### src/rtl/risc_pkg.sv
// Shared types for the VeriRISC sequencer: phase and opcode encodings,
// the phase count and the ALU-operation classifier.
package risc_pkg;

  localparam int NUM_PHASES = 8;

  typedef enum logic [2:0] {
    INST_ADDR  = 3'd0,
    INST_FETCH = 3'd1,
    INST_LOAD  = 3'd2,
    IDLE       = 3'd3,
    OP_ADDR    = 3'd4,
    OP_FETCH   = 3'd5,
    ALU_OP     = 3'd6,
    STORE      = 3'd7
  } phase_t;

  typedef enum logic [2:0] {
    OP_HLT = 3'd0,
    OP_SKZ = 3'd1,
    OP_ADD = 3'd2,
    OP_AND = 3'd3,
    OP_XOR = 3'd4,
    OP_LDA = 3'd5,
    OP_STO = 3'd6,
    OP_JMP = 3'd7
  } opcode_t;

  // Opcodes that read an operand from memory and load the result into AC.
  function automatic logic is_aluop(input opcode_t op);
    return (op == OP_ADD) || (op == OP_AND) || (op == OP_XOR) || (op == OP_LDA);
  endfunction

endpackage

### src/rtl/risc_ctl_decode.sv
// Combinational strobe decode from (phase, opcode, zero, halted).
// Once halted, every datapath strobe is forced low; only halt stays up.
module risc_ctl_decode
  import risc_pkg::*;
(
  input  phase_t  phase,
  input  opcode_t opcode,
  input  logic    zero,
  input  logic    halted,
  output logic    sel,
  output logic    rd,
  output logic    wr,
  output logic    ld_ir,
  output logic    ld_ac,
  output logic    ld_pc,
  output logic    inc_pc,
  output logic    data_e,
  output logic    halt
);

  logic aluop;
  logic is_sto;
  logic is_jmp;
  logic is_skz;

  assign aluop  = is_aluop(opcode);
  assign is_sto = (opcode == OP_STO);
  assign is_jmp = (opcode == OP_JMP);
  assign is_skz = (opcode == OP_SKZ);

  // halt is visible in OP_ADDR before the halted register actually sets.
  assign halt = halted | ((phase == OP_ADDR) && (opcode == OP_HLT));

  // Phase-by-phase strobe map; unlisted strobes stay at 0.
  always_comb begin
    sel    = 1'b0;
    rd     = 1'b0;
    wr     = 1'b0;
    ld_ir  = 1'b0;
    ld_ac  = 1'b0;
    ld_pc  = 1'b0;
    inc_pc = 1'b0;
    data_e = 1'b0;
    case (phase)
      INST_ADDR: begin
        sel = 1'b1;
      end
      INST_FETCH: begin
        sel = 1'b1;
        rd  = 1'b1;
      end
      INST_LOAD, IDLE: begin
        sel   = 1'b1;
        rd    = 1'b1;
        ld_ir = 1'b1;
      end
      OP_ADDR: begin
        inc_pc = 1'b1;
      end
      OP_FETCH: begin
        rd = aluop;
      end
      ALU_OP: begin
        rd     = aluop;
        inc_pc = is_skz & zero;
        ld_pc  = is_jmp;
        data_e = is_sto;
      end
      STORE: begin
        rd     = aluop;
        ld_ac  = aluop;
        ld_pc  = is_jmp;
        wr     = is_sto;
        data_e = is_sto;
      end
      default: begin
        sel = 1'b0;
      end
    endcase
    if (halted) begin
      sel    = 1'b0;
      rd     = 1'b0;
      wr     = 1'b0;
      ld_ir  = 1'b0;
      ld_ac  = 1'b0;
      ld_pc  = 1'b0;
      inc_pc = 1'b0;
      data_e = 1'b0;
    end
  end

endmodule

### src/rtl/risc_sequencer.sv
// Eight-phase VeriRISC sequencer: phase counter plus sticky halted flag.
// en is a plain advance enable (no handshake): with en=1 and not halted the
// phase steps by one per clock; otherwise phase and strobes hold.
// The current phase is exported on `phase` for observation.
module risc_sequencer
  import risc_pkg::*;
(
  input  logic       clk,
  input  logic       rst,
  input  logic       en,
  input  logic [2:0] opcode,
  input  logic       zero,
  output logic [2:0] phase,
  output logic       sel,
  output logic       rd,
  output logic       wr,
  output logic       ld_ir,
  output logic       ld_ac,
  output logic       ld_pc,
  output logic       inc_pc,
  output logic       data_e,
  output logic       halt
);

  localparam logic [2:0] LAST_PHASE = 3'(NUM_PHASES - 1);

  phase_t  phase_q, phase_d;
  logic    halted_q, halted_d;
  opcode_t op;

  assign op    = opcode_t'(opcode);
  assign phase = phase_q;

  // Next phase and halted: step only when enabled and not halted; HLT seen
  // while leaving OP_ADDR freezes the counter at OP_FETCH.
  always_comb begin
    phase_d  = phase_q;
    halted_d = halted_q;
    if (en && !halted_q) begin
      if (phase_q == LAST_PHASE) begin
        phase_d = INST_ADDR;
      end else begin
        phase_d = phase_t'(phase_q + 3'd1);
      end
      if ((phase_q == OP_ADDR) && (op == OP_HLT)) begin
        halted_d = 1'b1;
      end
    end
  end

  // State registers with asynchronous active-high reset.
  always_ff @(posedge clk or posedge rst) begin
    if (rst) begin
      phase_q  <= INST_ADDR;
      halted_q <= 1'b0;
    end else begin
      phase_q  <= phase_d;
      halted_q <= halted_d;
    end
  end

  risc_ctl_decode u_decode (
    .phase  (phase_q),
    .opcode (op),
    .zero   (zero),
    .halted (halted_q),
    .sel    (sel),
    .rd     (rd),
    .wr     (wr),
    .ld_ir  (ld_ir),
    .ld_ac  (ld_ac),
    .ld_pc  (ld_pc),
    .inc_pc (inc_pc),
    .data_e (data_e),
    .halt   (halt)
  );

endmodule

### config.mk
export PLATFORM = asap7
export DESIGN_NAME = risc_sequencer
export DESIGN_NICKNAME = d
export VERILOG_FILES = /design/src/rtl/risc_pkg.sv /design/src/rtl/risc_ctl_decode.sv /design/src/rtl/risc_sequencer.sv
export SDC_FILE = /design/constraint.sdc
export NUM_CORES = 1
export LEC_CHECK = 0
export BUFFER_PORTS_ARGS = -buffer_cell BUFx4_ASAP7_75t_R
export CAP_MARGIN = 25
export CORE_AREA = 1.5 1.5 5.6 5.8
export CORNER = BC
export CTS_BUF_LIST = BUFx16f_ASAP7_75t_R
export CTS_CLUSTER_DIAMETER = 40
export CTS_CLUSTER_SIZE = 20
export DETAILED_ROUTE_END_ITERATION = 7
export DIE_AREA = 0 0 7.1 7.3
export GPL_ROUTABILITY_DRIVEN = 0
export PLACE_DENSITY = 0.6
export SETUP_SLACK_MARGIN = 15.0
export SLEW_MARGIN = 25
export SYNTH_ARGS = -nofsm -noshare
export SYNTH_HDL_FRONTEND = slang
export SYNTH_HIERARCHICAL = 1
export SYNTH_MINIMUM_KEEP_SIZE = 0
export SYNTH_SLANG_ARGS = --single-unit
### constraint.sdc
# times in ps, capacitances in fF
create_clock -name clk -period 181 [get_ports clk]
set_input_delay 27.15 -clock clk [delete_from_list [all_inputs] [get_ports clk]]
set_output_delay 27.15 -clock clk [all_outputs]
set_load 0.5 [all_outputs]
-- Yosys cells after proc, flatten, opt, wreduce, memory -nomap -nowiden
Cells that the tools add are included.
- flip-flop bits (word level): 4
- input bits: 7
- logic and storage cells: 50
- output and inout bits: 12
- eq/ne operators: 14
- reductions and logical operators: 14
- $add $sub $neg: 1
- bitwise gates (word level): 2
- muxes and demuxes: 17
- operator list (kind ; count):
    $eq 3x3->1 const B ; 8
    $mux 1 ; 14
    $eq 3x2->1 const B ; 4
    $eq 3x1->1 const B ; 2
    $logic_not 3->1 ; 2
    $reduce_or 3->1 ; 2
    $pmux 1 s2 ; 2
    $reduce_or 2->1 ; 2
    $reduce_or 4->1 ; 1
    $add 3x1->3 const B ; 1
    $logic_or 1x1->1 ; 3
    $mux 3 ; 1
    $logic_and 1x1->1 ; 2
    $reduce_and 2->1 ; 1
    $and 1x1->1 ; 1
    $logic_not 1->1 ; 1
    $or 1x1->1 ; 1

-- Logic depth before layout (Yosys ltp)
Gate-level depths: netlist of run 1.
- depth after elaboration: 6
- gate-level depth with buffers: 4
- depth with buffers taken out: 4

-- Cells and area by module
Netlist of run 1, hierarchy kept.
- modules (own cells, without submodules) (module ; sequential area each (sq um) ; cells each ; area an instance (sq um) ; times used):
    risc_sequencer ; 1.516 ; 20 ; 2.989 ; 1
    risc_ctl_decode ; 0.000 ; 20 ; 2.085 ; 1

-- Worst setup path before layout of run 1
No wires, ideal clock.
- kind: register to output
- start point: register halted_q
- end point: output port wr
- buffers on the path: 0
- data arrival time: 128.5 ps
- setup slack: 25.4 ps
- required time: 153.8 ps
- cell stages (with the launch flop): 5
- cell sequence: DFFASRHQNx1 INVx1 INVx3 AND3x2 AND5x2
- longest elaborated chain between the ends: 1
- RTL lines (what ; line ; RTL):
    start: declaration ; risc_sequencer.sv:28 ; logic halted_q, halted_d;
    start signal: assignment ; risc_sequencer.sv:58 ; halted_q <= halted_d;
    $mux 1 ; risc_ctl_decode.sv:80 ; if (halted) begin
    end: declaration ; risc_sequencer.sv:16 ; output logic wr,
No other way between the ends.

-- Worst setup path after layout of run 1
- start point: register halted_q
- end point: output port inc_pc
- longest elaborated chain between the ends: 1
- RTL lines (what ; line ; RTL):
    $mux 1 ; risc_ctl_decode.sv:80 ;
    end: declaration ; risc_sequencer.sv:20 ; output logic inc_pc,
No other way between the ends.

==> results.md, run 1 <==
| Quantity | Value | Unit |
|---|---|---|
| Slowest cell on the critical path | DFFASRHQNx1 | - |
| Share of async-settable or async-resettable flops after synthesis | 1.00 | - |
| Most common library cell in the layout ignoring fill and taps | BUFx4 | - |
| Total Routed Length | 134 | um |
| Synthesis-stage register bit count | 4 | - |
| XOR/XNOR share of the synthesized area | 0.132 | - |
| Placement row count | 15 | - |
| Synthesized-area fraction occupied by and/or/nand/nor cells | 0.376 | - |
| First-pass GRT wire length | 222 | um |
| Initial standard-cell utilization of the core | 0.309 | - |
| Number of placed cells counting well taps | 94 | - |
| Stage delay of the slowest cell on the critical path | 43 | ps |
| Setup slack of the critical path after layout | 3.61 | ps |
| Ratio of cells with drive above 1 in the final layout | 0.658 | - |
| First-pass detailed-route iteration total | 2 | - |
| Post-detailed-route count of antenna-violating nets | 0 | - |
| Endpoint type of the worst setup path | primary output | - |
| Slew headroom | 0.910 | - |
| Ys Warns | 33 | - |
| CP max FO | 2 | - |
| Area grow syn2layout | 103 | % |
| Number of I/O port buffers | 18 | - |
| Adder-cell area share of the yosys netlist | 0 | - |
| Die boundary width | 7.10 | um |
| Final HPWL DP | 111 | um |
| Cell area after synthesis | 5.07 | um^2 |
| Number of global-route vias before repair | 498 | - |
| Ports | 19 | - |
| Hold Path Class | primary input to asynchronous set/reset pin | - |
| Average footprint of a synthesized cell | 0.127 | um^2 |
| Post-detailed-route via-to-cell ratio | 4.60 | - |
| Compound-cell area share of the yosys netlist | 0.0862 | - |
| Leakage power of the design | 8.67 | nW |
| Vert. Die Dim | 7.30 | um |
| Nets@finish | 85 | - |
| Max VDD drop | 3.41 | mV |
| Number of antenna cells inserted | 0 | - |
| Period minus WS final | 177 | ps |
| CP delay by family, top | flip-flops | - |
| CTS sink count | 4 | - |
| Aggregate negative setup slack | 0 | ps |
| Synth cell types | 22 | - |
| Sequence of cells on the critical path | INVx2, BUFx3, OR3x4, AOI21x1, BUFx4f | - |
| Placed cell area | 8.18 | um^2 |
| Clock tree from TritonCTS | done | - |
| Largest family of logic cells by synthesized area | simple AND/OR/NAND/NOR gates | - |
| Global route total overflow | 0 | - |
| Root Buffer | BUFx16f | - |
| Critical path class | register to primary output | - |
| Num CTS Buffers | 3 | - |
| Worst flop-to-flop path startpoint | halted_q | - |
| CP required | 154 | ps |
| Final instance area | 10.3 | um^2 |
| Sequential area share after synthesis | 0.299 | - |
| Transition time at the pin with the least slew margin | 29.0 | ps |
| FILL cells | 96 | - |
| Clock slew seen by the registers of the worst setup and hold paths | 5 | ps |
| Max_cap viols | 0 | - |
| Final instance count without filler cells | 106 | - |
| CTS max path bufs | 2 | - |
| Crit path launch type | register | - |
| Synth Flop Type | DFFASRHQNx1 | - |
| Starting DRC count in detailed routing | 15 | - |
| Number of H-tree branching levels | 1 | - |
| Later-pin clock latency in the skew report | 26 | ps |
| Area enclosed by the die boundary | 51.8 | um^2 |
| RSZ-0062 raised after global routing | true | - |
| Setup slack after placement | 13.3 | ps |
| Core Area | 16.4 | um^2 |
| Most frequent cells in the layout | BUFx4, BUFx3, INVx2 | - |
| Worst Path Buf+Inv | 3 | - |
| Via count | 488 | - |
| Hold_ws | 11.2 | ps |
| Cell count after synthesis | 40 | - |
| Run status | finished clean | - |
| Post-Route Skew | 0.699 | ps |
| Setup-violating endpoint count in the final report | 0 | - |
| Data arrival time at the worst-slack endpoint | 150 | ps |
| Number of remaining DRC errors | 0 | - |
| Avg WL per Cell | 1.26 | um |
| Hold Fails Final Rpt | 0 | - |
| Max Freq | 5640 | MHz |
| Power Dens Cells | 21,000 | mW/mm^2 |
| GRT Util Overall | 0.0354 | - |
| Share of the cycle needed by the critical path after routing | 0.980 | - |
| Number of pins exceeding their max-slew limit in the final report | 0 | - |
| Crit path launch | halted_q | - |
| Maximum number of pins on one net before global-route repair | 10 | - |
| CTS Hold Buffers Added | 0 | - |
[worst register-to-register path: stages, from the launching register on]
cell         delay (ps)
DFFASRHQNx1          43
BUFx3                16
BUFx3                13
AND2x4               15
AND3x1               21
XNOR2x1              17
[stage by stage]
| stage | util | power, mW |
|---|---|---|
| 2_1_floorplan | - | 0.0335 |
| 3_3_place_gp | 0.499 | 0.0406 |
| 3_5_place_dp | 0.499 | 0.0406 |
| 4_1_cts | 0.609 | 0.218 |
| 5_1_grt | 0.628 | 0.220 |
| 6_report | 0.628 | 0.217 |
[layer usage]
metal | global-route usage | share of wire | up-vias | wire [um]
M1 | - | - | 197 | -
M2 | 0.0662 | 0.39 | 255 | 52
M3 | 0.0687 | 0.48 | 25 | 64
M4 | 0.0130 | 0.075 | 11 | 10
M5 | 0.0263 | 0.045 | 0 | 6
M6 | 0 | 0 | 0 | 0
M7 | 0 | 0 | - | 0
[synthesized netlist by cell type, drive strengths merged (2+ instances only)]
cell type | n | area, um^2
OA21 | 2 | 0.204
XNOR2 | 3 | 0.510
AND3 | 4 | 0.365
AND2 | 2 | 0.233
INV | 10 | 0.496
OR4 | 3 | 0.306
OR3 | 3 | 0.306
DFFASRHQN | 4 | 1.52
AND4 | 2 | 0.233
[repair_timing]
item	in CTS	in global routing
pin swaps	4	3
setup buffers	7	2
setup endpoints to repair	8	8
gates resized for setup	10	5
[state kept, by name (all words and copies together) (netlist names)]
| register | cells |
|---|---|
| phase | 3 |
| halted_q | 1 |
[path summary, 6_finish.rpt]
kind / end / slack [ps] / depth (start not counted)
max: inc_pc / 4 / 5
min: phase[0] / 11 / 2
max reg2reg: phase[2] / 42 / 5
min reg2reg: phase[2] / 54 / 2
max in group asynchronous: halted_q / 162 / 2
min in group clk: halted_q / 27 / 3
[power by group]
group / total (mW) / switching, mW / internal, mW / leakage, nW
clock: 0.176 / 0.0262 / 0.150 / 0.978
combinational: 0.0114 / 0.00566 / 0.00574 / 7.17
sequential: 0.0289 / 0 / 0.0289 / 0.522
[final cells by class]
class                   instances  area (um^2)  area share
repair buffers                 30         3.12       0.303
inverters                      10        0.539      0.0523
flip-flops and latches          4         1.52       0.147
tie cells                       4        0.175      0.0170
clock buffers                   3        0.962      0.0934
multi-input cells              25         3.12       0.303
well taps                      30        0.875      0.0849
[logic make-up (layout without fill, tap and decap cells)]
logic type | Yosys count | in the layout
compound gates | 4 | 4
buf+inv | 10 | 43
other cells | 1 | 4
simple gates | 17 | 17
flops | 4 | 4
xor+xnor | 4 | 4
Note: power is estimated with default switching activity, not from simulation.
==> run 2, diff against run 1 <==
- ABC_AREA: not set -> 1
- PLACE_DENSITY: 0.6 -> 0.73
==> results.md, run 2 <==
| Quantity | Value | Unit | Change |
|---|---|---|---|
| Max_cap viols | 0 | - | unchanged |
| Sequence of cells on the critical path | INVx2, INVx4, NOR2x2, AND3x2, BUFx4f | - | was INVx2, BUFx3, OR3x4, AOI21x1, BUFx4f |
| Final HPWL DP | 111 | um | about the same |
| Setup-violating endpoint count in the final report | 0 | - | unchanged |
| First-pass detailed-route iteration total | 1 | - | was 2 |
| Post-Route Skew | 0.629 | ps | was 0.699 ps |
| First-pass GRT wire length | 235 | um | was 222 um |
| Nets@finish | 105 | - | was 85 |
| Final instance area | 11.9 | um^2 | was 10.3 um^2 |
| Most common library cell in the layout ignoring fill and taps | BUFx3 | - | was BUFx4 |
| Most numerous cell in the Yosys netlist | NOR2x1 | - | was INVx1 |
| Clock tree from TritonCTS | done | - | unchanged |
| Placement row count | 15 | - | unchanged |
| Final design utilization | 0.726 | - | was 0.628 |
| Area enclosed by the die boundary | 51.8 | um^2 | unchanged |
| Setup slack of the most critical reg-to-reg path | 49 | ps | was 42 ps |
| Number of H-tree branching levels | 1 | - | unchanged |
| Number of global-route vias before repair | 583 | - | was 498 |
| Root Buffer | BUFx16f | - | unchanged |
| Number of I/O port buffers | 18 | - | unchanged |
| Run status | finished clean | - | unchanged |
| Clock slew seen by the registers of the worst setup and hold paths | 5 | ps | about the same |
| Placed cell area | 9.87 | um^2 | was 8.18 um^2 |
| CTS max path bufs | 2 | - | unchanged |
| Endpoint type of the worst setup path | primary output | - | unchanged |
| Aggregate negative setup slack | 0 | ps | unchanged |
| Critical path class | register to primary output | - | unchanged |
| Post-detailed-route count of antenna-violating nets | 0 | - | unchanged |
| Sequential area share after synthesis | 0.215 | - | was 0.299 |
| Leakage power of the design | 9.72 | nW | was 8.67 nW |
| Slew headroom | 0.890 | - | was 0.910 |
| Number of flip-flops in the largest register | 3 | - | unchanged |
| Hold Fails Final Rpt | 0 | - | unchanged |
| Synthesis-stage register bit count | 4 | - | unchanged |
| Ports | 19 | - | unchanged |
| Synth cell count leaders | NOR2x1, INVx1, AND2x2, NAND2x1, DFFASRHQNx1 | - | was INVx1, DFFASRHQNx1, AND3x1, OR4x1 |
| Setup slack of the critical path after layout | 11.8 | ps | was 3.61 ps |
| Setup slack after placement | 23.6 | ps | was 13.3 ps |
| Synth Flop Type | DFFASRHQNx1 | - | unchanged |
| Ratio of cells with drive above 1 in the final layout | 0.594 | - | was 0.658 |
| Number of remaining DRC errors | 0 | - | unchanged |
| Number of antenna cells inserted | 0 | - | unchanged |
| Post-synth top area share | 0.215 | - | was 0.299 |
| Synth cell types | 21 | - | was 22 |
| Share of the cycle needed by the critical path after routing | 0.935 | - | was 0.980 |
| Ys Warns | 33 | - | unchanged |
| RSZ-0062 raised after global routing | true | - | unchanged |
| Num CTS Buffers | 3 | - | unchanged |
| Power Dens Cells | 18,300 | mW/mm^2 | was 21,000 mW/mm^2 |
| FILL cells | 88 | - | was 96 |
| Slowest cell on the critical path | DFFASRHQNx1 | - | unchanged |
| GRT Util Overall | 0.0358 | - | was 0.0354 |
| CP max FO | 5 | - | was 2 |
| Area grow syn2layout | 68.8 | % | was 103% |
| Hold Path Class | primary input to asynchronous set/reset pin | - | unchanged |
| Avg WL per Cell | 1.10 | um | was 1.26 um |
| Global route total overflow | 0 | - | unchanged |
| Via count | 580 | - | was 488 |
| Max VDD drop | 4.51 | mV | was 3.41 mV |
| Crit path launch type | register | - | unchanged |
| Period minus WS final | 169 | ps | was 177 ps |
| Initial standard-cell utilization of the core | 0.430 | - | was 0.309 |
| Transition time at the pin with the least slew margin | 35.1 | ps | was 29.0 ps |
| Area contributors post-synth | DFFASRHQNx1, NOR2x1, AND2x2 | - | was DFFASRHQNx1, XNOR2x1, INVx1 |
| Average footprint of a synthesized cell | 0.116 | um^2 | was 0.127 um^2 |
| Share of async-settable or async-resettable flops after synthesis | 1.00 | - | unchanged |
| Cell area after synthesis | 7.06 | um^2 | was 5.07 um^2 |
| Starting DRC count in detailed routing | 0 | - | was 15 |
| Total Routed Length | 139 | um | was 134 um |
| Data arrival time at the worst-slack endpoint | 142 | ps | was 150 ps |
| Max Freq | 5910 | MHz | was 5640 MHz |
| Later-pin clock latency in the skew report | 26 | ps | about the same |
| Most frequent cells in the layout | BUFx3, NOR2x1, BUFx4 | - | was BUFx4, BUFx3, INVx2 |
| Cell type contributing the most total cell area after synthesis | DFFASRHQNx1 | - | unchanged |
| Cell count after synthesis | 61 | - | was 40 |
| CTS sink count | 4 | - | unchanged |
| Maximum number of pins on one net before global-route repair | 8 | - | was 10 |
| Vert. Die Dim | 7.30 | um | unchanged |
| Core Area | 16.4 | um^2 | unchanged |
| Stage delay of the slowest cell on the critical path | 44 | ps | was 43 ps |
| Number of pins exceeding their max-slew limit in the final report | 0 | - | unchanged |
| Hold_ws | 11.4 | ps | was 11.2 ps |
| Die boundary width | 7.10 | um | unchanged |
| CP required | 154 | ps | about the same |
| Post-detailed-route via-to-cell ratio | 4.60 | - | about the same |
-- run 2: path summary, 6_finish.rpt --
check | start | end | depth (start not counted)
worst max-delay path | phase[2] | data_e | 5
worst min-delay path | rst | phase[2] | 2
worst max register to register | halted_q | phase[2] | 5
worst min register to register | halted_q | halted_q | 3
max in group asynchronous | rst | phase[1] | 2
min in group clk | en | halted_q | 3
-- run 2: area by class of cell --
type	instances	area (um^2)	share of cell area
flip-flops and latches	4	1.52	0.127
clock buffers	3	0.962	0.0808
repair buffers	31	3.13	0.263
well taps	30	0.875	0.0734
inverters	12	0.714	0.0600
tie cells	4	0.175	0.0147
multi-input cells	42	4.53	0.381
-- run 2: worst max-delay path: cells and delay by family (launching register included) --
kind / cells / cell delay (ps)
buf+inv: 3 / 38
simple gates: 2 / 32
flops: 1 / 44
-- run 2: metrics by stage --
| step | total power [mW] | instances |
|---|---|---|
| final | 0.218 | 126 |
| after detailed placement | 0.0418 | 113 |
| after CTS | 0.220 | 125 |
| after global placement | 0.0418 | 113 |
| after floorplan | 0.0342 | 64 |
| after global routing | 0.224 | 126 |
-- run 2: cells by family after synthesis --
group / Yosys count / synth area share
compound gates: 7 / 0.114
xor+xnor: 2 / 0.0455
buf+inv: 14 / 0.136
flops: 4 / 0.215
other cells: 1 / 0.00620
simple gates: 33 / 0.483
-- run 2: what timing repair did --
action,CTS,global route
cloned,0,0
pin swaps,6,3
hold buffers,0,0
setup buffers,9,1
endpoints found under the setup margin,8,7
gates resized for setup,8,3
-- run 2: power breakdown --
group          switching, mW  internal, mW  leakage [nW]
logic                0.00784       0.00753          8.25
registers                  0        0.0262         0.491
clock network         0.0265         0.150         0.978
total                 0.0343         0.184          9.72
-- run 2: layer usage --
metal,wire length [um],part of all wire,up-vias,track usage
M1,-,-,246,-
M2,52,0.37,300,0.0639
M3,73,0.53,25,0.0794
M4,7,0.050,9,0.0122
M5,5,0.036,0,0.0178
M6,0,0,0,0
M7,0,0,-,0
==> run 3, diff against run 2 <==
- CTS_CLUSTER_SIZE: 20 -> 28
- HOLD_SLACK_MARGIN: not set -> 12.0
- SETUP_SLACK_MARGIN: 15.0 -> not set
==> results.md, run 3 (same netlist as run 2, synthesis figures left out) <==
| Quantity | Value | Unit | Change |
|---|---|---|---|
| Run status | finished clean | - | unchanged |
| Clock tree from TritonCTS | done | - | unchanged |
| FILL cells | 91 | - | was 88 |
| Number of global-route vias before repair | 534 | - | was 583 |
| Transition time at the pin with the least slew margin | 35.1 | ps | about the same |
| Post-detailed-route via-to-cell ratio | 4.43 | - | was 4.60 |
| Maximum number of pins on one net before global-route repair | 10 | - | was 8 |
| Stage delay of the slowest cell on the critical path | 43 | ps | was 44 ps |
| Setup slack after placement | 23.6 | ps | unchanged |
| Share of the cycle needed by the critical path after routing | 0.960 | - | was 0.935 |
| Placement row count | 15 | - | unchanged |
| First-pass detailed-route iteration total | 2 | - | was 1 |
| Critical path class | register to primary output | - | unchanged |
| Hold Path Class | primary input to asynchronous set/reset pin | - | unchanged |
| Num CTS Buffers | 3 | - | unchanged |
| Power Dens Cells | 19,700 | mW/mm^2 | was 18,300 mW/mm^2 |
| M3 Wirelength | 65 | um | was 73 um |
| Length in cells of the worst reg-to-reg path | 4 | - | was 5 |
| Worst flop-to-flop path startpoint | halted_q | - | unchanged |
| Max VDD drop | 4.55 | mV | was 4.51 mV |
| Period minus WS final | 174 | ps | was 169 ps |
| Flip-flop and latch area | 1.52 | um^2 | unchanged |
| Setup slack of the critical path after layout | 7.22 | ps | was 11.8 ps |
| Data arrival time at the worst-slack endpoint | 147 | ps | was 142 ps |
| Area grow syn2layout | 57.4 | % | was 68.8% |
| Global route total overflow | 0 | - | unchanged |
| Post-detailed-route count of antenna-violating nets | 0 | - | unchanged |
| CP required | 154 | ps | about the same |
| Number of remaining DRC errors | 0 | - | unchanged |
| Total Routed Length | 130 | um | was 139 um |
| CP max FO | 6 | - | was 5 |
| First-pass GRT wire length | 229 | um | was 235 um |
| Post-Route Skew | 0.629 | ps | about the same |
| Most common library cell in the layout ignoring fill and taps | BUFx4 | - | was BUFx3 |
| Setup slack of the most critical reg-to-reg path | 61 | ps | was 49 ps |
| Clock slew seen by the registers of the worst setup and hold paths | 5 | ps | about the same |
| Final HPWL DP | 111 | um | unchanged |
| Number of flip-flops in the largest register | 3 | - | unchanged |
| Die boundary width | 7.10 | um | unchanged |
| Max Freq | 5750 | MHz | was 5910 MHz |
| Critical register-to-register path endpoint | phase[2] | - | unchanged |
| Starting DRC count in detailed routing | 10 | - | was 0 |
| Crit path launch type | register | - | unchanged |
| Area enclosed by the die boundary | 51.8 | um^2 | unchanged |
| CTS sink count | 4 | - | unchanged |
| Routed length on M2 | 49 | um | was 52 um |
| Number of antenna cells inserted | 0 | - | unchanged |
| Later-pin clock latency in the skew report | 26 | ps | about the same |
| Number of I/O port buffers | 18 | - | unchanged |
| GRT Util Overall | 0.0348 | - | was 0.0358 |
| Final instance area | 11.1 | um^2 | was 11.9 um^2 |
| Most frequent cells in the layout | BUFx4, NOR2x1, NAND2x1, AND2x2, INVx1 | - | was BUFx3, NOR2x1, BUFx4 |
| Vert. Die Dim | 7.30 | um | unchanged |
| Root Buffer | BUFx16f | - | unchanged |
| Via count | 527 | - | was 580 |
| Footprint of the multi-input gates | 4.53 | um^2 | unchanged |
| CTS max path bufs | 2 | - | unchanged |
| Initial standard-cell utilization of the core | 0.430 | - | unchanged |
| Max_cap viols | 0 | - | unchanged |
| Hold Fails Final Rpt | 0 | - | unchanged |
| Setup-violating endpoint count in the final report | 0 | - | unchanged |
| Nets@finish | 98 | - | was 105 |
| Leakage power of the design | 8.30 | nW | was 9.72 nW |
| Sequence of cells on the critical path | INVx2, INVx4, NOR2x2, AND3x2, BUFx4 | - | was INVx2, INVx4, NOR2x2, AND3x2, BUFx4f |
| RSZ-0062 raised after global routing | false | - | was true |
| Core Area | 16.4 | um^2 | unchanged |
| Number of H-tree branching levels | 1 | - | unchanged |
| Aggregate negative setup slack | 0 | ps | unchanged |
| Routed M4 length | 9 | um | was 7 um |
| Number of pins exceeding their max-slew limit in the final report | 0 | - | unchanged |
| Slowest cell on the critical path | DFFASRHQNx1 | - | unchanged |
| Endpoint type of the worst setup path | primary output | - | unchanged |
| Placed cell area | 9.87 | um^2 | unchanged |
| Avg WL per Cell | 1.09 | um | was 1.10 um |
| Ratio of cells with drive above 1 in the final layout | 0.562 | - | was 0.594 |
| Ports | 19 | - | unchanged |
| Slew headroom | 0.890 | - | about the same |
[run 3: through the flow]
step,utilization,cells,power [mW],hold slack [ps]
3_5_place_dp,0.602,113,0.0418,42.1
2_1_floorplan,-,64,0.0342,22.4
4_1_cts,0.676,119,0.220,22.6
6_report,0.677,119,0.219,23.3
5_1_grt,0.677,119,0.224,23.7
3_3_place_gp,0.602,113,0.0418,42.0
[run 3: critical path, delay by kind of cell (launching register included)]
kind                   cells  cell delay (ps)
AND/OR/NAND/NOR            2               32
buffers and inverters      3               45
flip-flops                 1               43
[run 3: worst max-delay path by stage]
stage | startpoint | end | slack [ps] | depth (start not counted)
2_1_floorplan | phase[2] | data_e | 34 | 5
3_3_place_gp | phase[2] | data_e | 25 | 5
3_5_place_dp | phase[2] | data_e | 24 | 5
4_1_cts | halted_q | inc_pc | 2 | 5
5_1_grt | phase[2] | data_e | 3 | 5
6_report | phase[2] | data_e | 7 | 5
[run 3: timing repair]
action                     CTS  global route
setup buffers                2             0
gates resized for setup      1             1
setup endpoints to repair    5             1
hold buffers                 1             0
hold endpoints to repair     4             0
[run 3: area by class of cell]
| class | count | area share |
|---|---|---|
| Sequential cell | 4 | 0.136 |
| Clock buffer | 3 | 0.0866 |
| Tap cell | 30 | 0.0787 |
| Inverter | 12 | 0.0630 |
| Timing Repair Buffer | 24 | 0.211 |
| Tie cell | 4 | 0.0157 |
| Multi-Input combinational cell | 42 | 0.408 |
[run 3: per-layer routing]
layer	part of all wire	GRT usage	vias up
M7	0	0	-
M6	0	0	0
M5	0.038	0.0178	0
M4	0.069	0.0130	9
M3	0.50	0.0719	27
M2	0.38	0.0668	260
M1	-	-	231
[run 3: report_power, final]
group	internal [mW]	switching [mW]	leakage (nW)
logic	0.00789	0.00786	6.83
clock network	0.150	0.0264	0.978
registers	0.0262	0	0.491
